$ cat config.mk
export PLATFORM = asap7
export DESIGN_NAME = parking_access_fsm
export DESIGN_NICKNAME = d
export VERILOG_FILES = /design/src/rtl/parking_access_fsm.sv
export SDC_FILE = /design/constraint.sdc
export NUM_CORES = 1
export LEC_CHECK = 0
export BUFFER_PORTS_ARGS = -buffer_cell BUFx2_ASAP7_75t_R
export CAP_MARGIN = 40
export CORE_MARGIN = 3
export CORE_UTILIZATION = 40
export CORNER = TC
export DETAILED_ROUTE_END_ITERATION = 8
export PLACE_DENSITY_LB_ADDON = 0.15
export SYNTH_ARGS = -nofsm -noshare
export SYNTH_HDL_FRONTEND = slang
export SYNTH_SLANG_ARGS = --single-unit
$ cat constraint.sdc
# times in ps, capacitances in fF
create_clock -name clk -period 220 [get_ports clk]
set_input_delay 33 -clock clk [delete_from_list [all_inputs] [get_ports clk]]
set_output_delay 33 -clock clk [all_outputs]
set_load 2 [all_outputs]
$ cat src/rtl/parking_access_fsm.sv
// Parking access gate controller: Moore FSM with wrong-PIN counter and try-strobe edge detect.
// Optional AUTH timeout is compiled in when GATE_TIMEOUT_EN is defined.
module parking_access_fsm #(
   parameter logic [7:0] PASSWORD       = 8'h57,
   parameter int         MAX_ATTEMPTS   = 3,
   parameter int         TIMEOUT_CYCLES = 16
) (
   input  logic       clk,
   input  logic       rst,
   input  logic       sensor_1,
   input  logic       sensor_2,
   input  logic [7:0] psswrd_atmpt,
   input  logic       try_psswrd,
   output logic       alarm_1,
   output logic       alarm_2,
   output logic       open_gate,
   output logic       close_gate
);
   typedef enum logic [2:0] {
      IDLE  = 3'd0,
      PIN   = 3'd1,
      AUTH  = 3'd2,
      BLOCK = 3'd3,
      LOCK  = 3'd4
   } state_t;

   localparam logic [3:0] MAX_CNT = 4'(MAX_ATTEMPTS);

   if (MAX_ATTEMPTS < 1 || MAX_ATTEMPTS > 15 || TIMEOUT_CYCLES < 2) begin : g_bad_cfg
      $error("parking_access_fsm: parameter out of legal range");
   end

   state_t     state_q, state_d;
   logic [3:0] cnt_q, cnt_d;
   logic [3:0] cnt_inc_s;
   logic       try_q;
   logic       attempt_s;
   logic       pin_ok_s;
   logic       both_s;
   logic       tmo_s;
   logic       alarm_1_q, alarm_1_d;
   logic       alarm_2_q, alarm_2_d;
   logic       open_q, open_d;
   logic       close_q, close_d;

   assign attempt_s = try_psswrd & ~try_q;
   assign pin_ok_s  = (psswrd_atmpt == PASSWORD);
   assign both_s    = sensor_1 & sensor_2;
   assign cnt_inc_s = (cnt_q < MAX_CNT) ? (cnt_q + 4'd1) : cnt_q;

`ifdef GATE_TIMEOUT_EN
   localparam int            TW       = $clog2(TIMEOUT_CYCLES);
   localparam logic [TW-1:0] TMO_LAST = TW'(TIMEOUT_CYCLES - 1);
   logic [TW-1:0] tmo_q, tmo_d;

   assign tmo_s = (tmo_q == TMO_LAST);

   // Timeout counter restarts on AUTH entry and counts while AUTH persists.
   always_comb begin
      tmo_d = '0;
      if (state_q == AUTH && state_d == AUTH) begin
         tmo_d = tmo_q + TW'(1);
      end else begin
         tmo_d = '0;
      end
   end

   // Timeout counter register.
   always_ff @(posedge clk or negedge rst) begin
      if (!rst) begin
         tmo_q <= '0;
      end else begin
         tmo_q <= tmo_d;
      end
   end
`else
   assign tmo_s = 1'b0;
`endif

   // Next-state and attempt-counter logic.
   always_comb begin
      state_d = state_q;
      cnt_d   = cnt_q;
      case (state_q)
         IDLE: begin
            if (both_s)        state_d = BLOCK;
            else if (sensor_1) state_d = PIN;
            else               state_d = IDLE;
         end
         PIN: begin
            if (both_s) begin
               state_d = BLOCK;
            end else if (attempt_s && pin_ok_s) begin
               state_d = AUTH;
               cnt_d   = 4'd0;
            end else if (attempt_s) begin
               cnt_d   = cnt_inc_s;
               state_d = (cnt_inc_s == MAX_CNT) ? LOCK : PIN;
            end else if (!sensor_1) begin
               state_d = IDLE;
               cnt_d   = 4'd0;
            end else begin
               state_d = PIN;
            end
         end
         AUTH: begin
            if (both_s)        state_d = BLOCK;
            else if (sensor_2) state_d = IDLE;
            else if (tmo_s)    state_d = IDLE;
            else               state_d = AUTH;
         end
         BLOCK: begin
            if (attempt_s && pin_ok_s) state_d = IDLE;
            else                       state_d = BLOCK;
         end
         LOCK:    state_d = LOCK;
         default: state_d = IDLE;
      endcase
   end

   // Outputs decoded from next state so they register alongside the state.
   always_comb begin
      alarm_1_d = 1'b0;
      alarm_2_d = 1'b0;
      open_d    = 1'b0;
      close_d   = 1'b1;
      case (state_d)
         AUTH: begin
            open_d  = 1'b1;
            close_d = 1'b0;
         end
         BLOCK:   alarm_2_d = 1'b1;
         LOCK:    alarm_1_d = 1'b1;
         default: close_d   = 1'b1;
      endcase
   end

   // State, counter, try history and output registers.
   always_ff @(posedge clk or negedge rst) begin
      if (!rst) begin
         state_q   <= IDLE;
         cnt_q     <= 4'd0;
         try_q     <= 1'b0;
         alarm_1_q <= 1'b0;
         alarm_2_q <= 1'b0;
         open_q    <= 1'b0;
         close_q   <= 1'b1;
      end else begin
         state_q   <= state_d;
         cnt_q     <= cnt_d;
         try_q     <= try_psswrd;
         alarm_1_q <= alarm_1_d;
         alarm_2_q <= alarm_2_d;
         open_q    <= open_d;
         close_q   <= close_d;
      end
   end

   assign alarm_1    = alarm_1_q;
   assign alarm_2    = alarm_2_q;
   assign open_gate  = open_q;
   assign close_gate = close_q;
endmodule

## Yosys cells after proc, flatten, opt, wreduce, memory -nomap -nowiden

Index checks and enable logic that the tools add are counted.

| cells by class | value |
|---|---|
| $add $sub $neg | 1 |
| multiplexer cells | 18 |
| reduce and logical (&&, ||, !) cells | 3 |
| equal/unequal tests | 10 |
| bitwise logic cells | 4 |
| order comparisons | 1 |

Operators with widths:

| kind | number |
|---|---|
| $mux W4 | 4 |
| $pmux W3 S5 | 1 |
| $eq A3 B2 Y1 const B | 4 |
| $mux W3 | 4 |
| $eq A8 B7 Y1 const B | 1 |
| $mux W2 | 4 |
| $eq A3 B3 Y1 const B | 2 |
| $mux W1 | 5 |
| $add A4 B1 Y4 const B | 1 |
| $eq A4 B2 Y1 const B | 1 |
| $lt A4 B2 Y1 const B | 1 |
| $eq A3 B1 Y1 const B | 1 |
| $logic_not A3 Y1 | 1 |
| $ne A3 B1 Y1 const B | 1 |
| $reduce_and A3 Y1 | 1 |
| $and A1 B1 Y1 | 2 |
| $not A1 Y1 | 2 |
| $logic_and A1 B1 Y1 | 1 |

| word-level totals | value |
|---|---|
| output and inout bits | 4 |
| logic and storage cells | 44 |
| bits in registers | 12 |
| bits of input ports | 13 |

## Longest topological paths before layout

| depth | value |
|---|---|
| depth after elaboration | 10 |
| depth in mapped cells | 5 |
| depth with buffers taken out | 4 |

## Least setup slack after synthesis

Ideal clock, no wire load.

| timing path | value |
|---|---|
| path kind | register to register |
| from | reg try_q |
| to | reg open_q, in the netlist open_gate |
| cell stages (with the launch flop) | 6 |
| clock period less this slack | 234.3 ps |
| setup time | 21.7 ps |
| setup slack | -14.3 ps |
| arrival time | 212.6 ps |
| buffers on the path | 1 |
| cells stage by stage | DFFASRHQNx1 -> AND4x2 -> AND3x1 -> BUFx6f -> AO221x2 -> AND4x2 |

| on the way | value |
|---|---|
| cells in the longest elaborated chain, start to end | 8 |

Ends and longest elaborated chain:

| what | RTL line | text |
|---|---|---|
| start, declared | 36 | `logic try_q;` |
| start signal, assigned | 151 | `try_q <= try_psswrd;` |
| $not A1 Y1 * | 46 | `assign attempt_s = try_psswrd & ~try_q;` |
| $and A1 B1 Y1 * | 46 |  |
| $mux W3 / $logic_and A1 B1 Y1 (equally long branches) | 96, 93, 113 |  |
| $mux W3 | 93 | `end else if (attempt_s && pin_ok_s) begin` |
| $mux W3 | 91 | `if (both_s) begin` |
| $pmux W3 S5 * | 84 | `case (state_q)` |
| $eq A3 B2 Y1 * | 127 | `case (state_d)` |
| $mux W1 * | 127 |  |
| via open_d | 43 | `logic open_q, open_d;` |
| end signal, assigned | 154 | `open_q <= open_d;` |
| end, declared | 43 |  |

Mark *: on every way through the listed nets, which the timed path passes. The rest lies on a longest branch.
A chain may end at the register's enable or synchronous reset.

## Worst setup path in the final report

Same ends and word-level chain as after synthesis.

==> key figures <==
Route
  – DR vias: 820
  – Initial DRC count: 11
  – Vias per inst: 5.36
  – ANT nets after route: 0
  – DR WL/cell: 1.55 um
  – Drt pass-1 iters: 2
  – Drt drc: 0
  – Final WL: 237 um

Setup path
  – CP Max Fanout: 5
  – Worst Setup Path Type: reg2reg
  – Critical path endpoint category: register
  – Worst Path Required: 244 ps
  – Critical path launch point type: register
  – Worst reg2reg path depth: 4
  – CP arrival: 247 ps

Place
  – Placed cell area: 13.9 um^2
  – RePlAce Congestion: 0.493
  – IO buf count: 16
  – DP HPWL: 199 um

Min path
  – Worst Hold Class: in2async

Floorplan
  – Placeable core area: 24.7 um^2
  – Starting density of the core: 42.7%
  – Chip height: 11.1 um
  – Die width: 11.1 um
  – DIE AREA: 124 um^2
  – # IOs: 17
  – Rows: 18

Timing
  – # setup viols final: 1
  – Hold Vio Cnt, Final: 0
  – Final Critical Period: 223 ps
  – Worst-Margin Slew: 59.4 ps
  – FMAX: 4.48 GHz
  – Max Slew Vio Count: 0
  – Final WS setup: -3.10 ps
  – Post-route clock period utilization: 101%
  – Clock Skew: 2.33 ps
  – Relative slew slack: 81.4%
  – Hold Slack: 4.08 ps
  – Setup TNS Final: -3.10 ps
  – RSZ-0062 raised after global routing: true

Power and ir drop
  – Leak: 0.0101 uW
  – Sw Share: 36.2%
  – P_sw: 104 uW
  – Clock share of power: 13.6%
  – Tot Pwr: 286 uW
  – Pwr/cell area: 19,300 nW/um^2
  – Comb power frac: 55.5%
  – Max rail drop VDD: 9.98 mV
  – Reg power frac: 31.0%
  – P_int: 182 uW

GRT
  – Tot GR Track Use: 2.45%
  – Pin count of the biggest net entering global routing: 12
  – Grt total ovfl: 0
  – Global-route wire length before repair: 384 um
  – Vias in the first global route: 824

Synthesis
  – Top_reg_cell synth: DFFASRHQNx1
  – Top cells by instance count after synthesis: 17 x INVx1, 11 x DFFASRHQNx1, 6 x NAND2x1
  – Share of the synthesized area in the top cell type: 39.6%
  – Synth cell types: 28
  – Cells after Synth: 75
  – Warnings from Yosys: 1
  – Area leader, netlist: DFFASRHQNx1
  – Area contributors post-synth: DFFASRHQNx1 40%, INVx1 7.1%, NAND2x1 5.0%
  – Yosys reg bits: 11
  – Async SR Flop Fraction: 100%
  – Leading cell type by number of instances after synthesis: INVx1
  – Register area share after synthesis: 39.6%
  – Mapped Avg Cell Area: 0.141 um^2
  – Synthesized area: 10.5 um^2

Clock tree
  – CTS Buf Count: 3
  – Worst-path clk slew: 22 ps
  – Clock tree buffer depth: 2
  – H-tree depth: 1
  – Clock sinks: 11
  – Worst-skew pair later-pin latency: 41 ps
  – Clock root buffer: BUFx2
  – TritonCTS clock tree: built

Finish
  – Post-route cell area: 14.8 um^2
  – Post-layout nets: 131
  – ANT cells: 0
  – Share of post-route cells with drive strength above 1: 48.7%
  – Util after Layout: 60.0%
  – P&R area growth vs syn: 40.5%

Job
  – Max-cap violations: 0

Run status
  – Status: finished with violations
  – Failing checks: setup timing
critical path, stage by stage (launching register included):
cell and delay [ps]:
DFFASRHQNx1 67, AND4x2 42, AND3x4 33, AO221x2 31, AND4x2 33
kinds of logic after synthesis:
group | Yosys count | share of synthesized area, %
and+or+nand+nor | 23 | 21.9
buffers and inverters | 20 | 10.1
AOI/OAI and AO/OA | 19 | 26.8
DFF | 11 | 39.6
adders and majority gates | 1 | 1.24
other | 1 | 0.415
power by group through the flow:
stage | clock (uW) | sequential (uW) | combinational (uW)
floorplan | 0 | 88.9 | 108
global placement | 0 | 89.8 | 155
detailed placement | 0 | 90.4 | 157
CTS | 39.6 | 88.9 | 158
global route | 42.1 | 89.8 | 167
finish | 38.8 | 88.5 | 159
flip-flops by register name, indices dropped and copies added, names as in the netlist:
register,cells
alarm_1,1
alarm_2,1
close_gate,1
cnt_q,4
open_gate,1
state_q,2
try_q,1
cell usage in the layout, fill, tap and decap left out, drive strengths merged, types with 5 or more instances in the layout:
cell type,count
AND4,5
INV,17
TIEHI,11
DFFASRHQN,11
AND3,5
BUF,35
NAND2,6
path summary, 6_finish.rpt:
| check | from | end | slack [ps] |
|---|---|---|---|
| max in group asynchronous | rst | close_gate | 179 |
| max | try_q | open_gate | -3 |
| min reg2reg | cnt_q[3] | cnt_q[3] | 72 |
| max reg2reg | try_q | open_gate | -3 |
| min | rst | open_gate | 4 |
| min in group clk | try_psswrd | try_q | 13 |
layer usage:
metal / routed length [um] / up-vias / part of all wire, % / GRT usage (%)
M1: - / 332 / - / -
M5: 14 / 0 / 5.9 / 1.60
M6: 0 / 0 / 0 / 0
M3: 96 / 40 / 41 / 3.85
M4: 42 / 7 / 18 / 2.29
M2: 84 / 441 / 35 / 4.54
M7: 0 / - / 0 / 0
metrics by stage:
| stage | instances | setup slack (ps) |
|---|---|---|
| 3_5_place_dp | 145 | -16.1 |
| 5_1_grt | 153 | -7.49 |
| 3_3_place_gp | 145 | -13.3 |
| 6_report | 153 | -3.10 |
| 2_1_floorplan | 85 | -14.0 |
| 4_1_cts | 151 | -3.83 |
area by class of cell:
| class | instances | area (um^2) |
|---|---|---|
| tie cells | 11 | 0.481 |
| well taps | 36 | 1.05 |
| repair buffers | 31 | 2.52 |
| multi-input cells | 43 | 5.54 |
| inverters | 17 | 0.758 |
| clock buffers | 4 | 0.292 |
| fillers | 151 | 9.86 |
| flip-flops and latches | 11 | 4.17 |
timing repair:
action                                  4_1_cts  5_1_grt
endpoints found under the setup margin        9        7
gates resized for setup                       3        3
hold buffers                                  2        0
hold endpoints to repair                     12        0
pin swaps                                     3        5
setup buffers                                 0        2
Note: power is estimated with default switching activity, not from simulation.
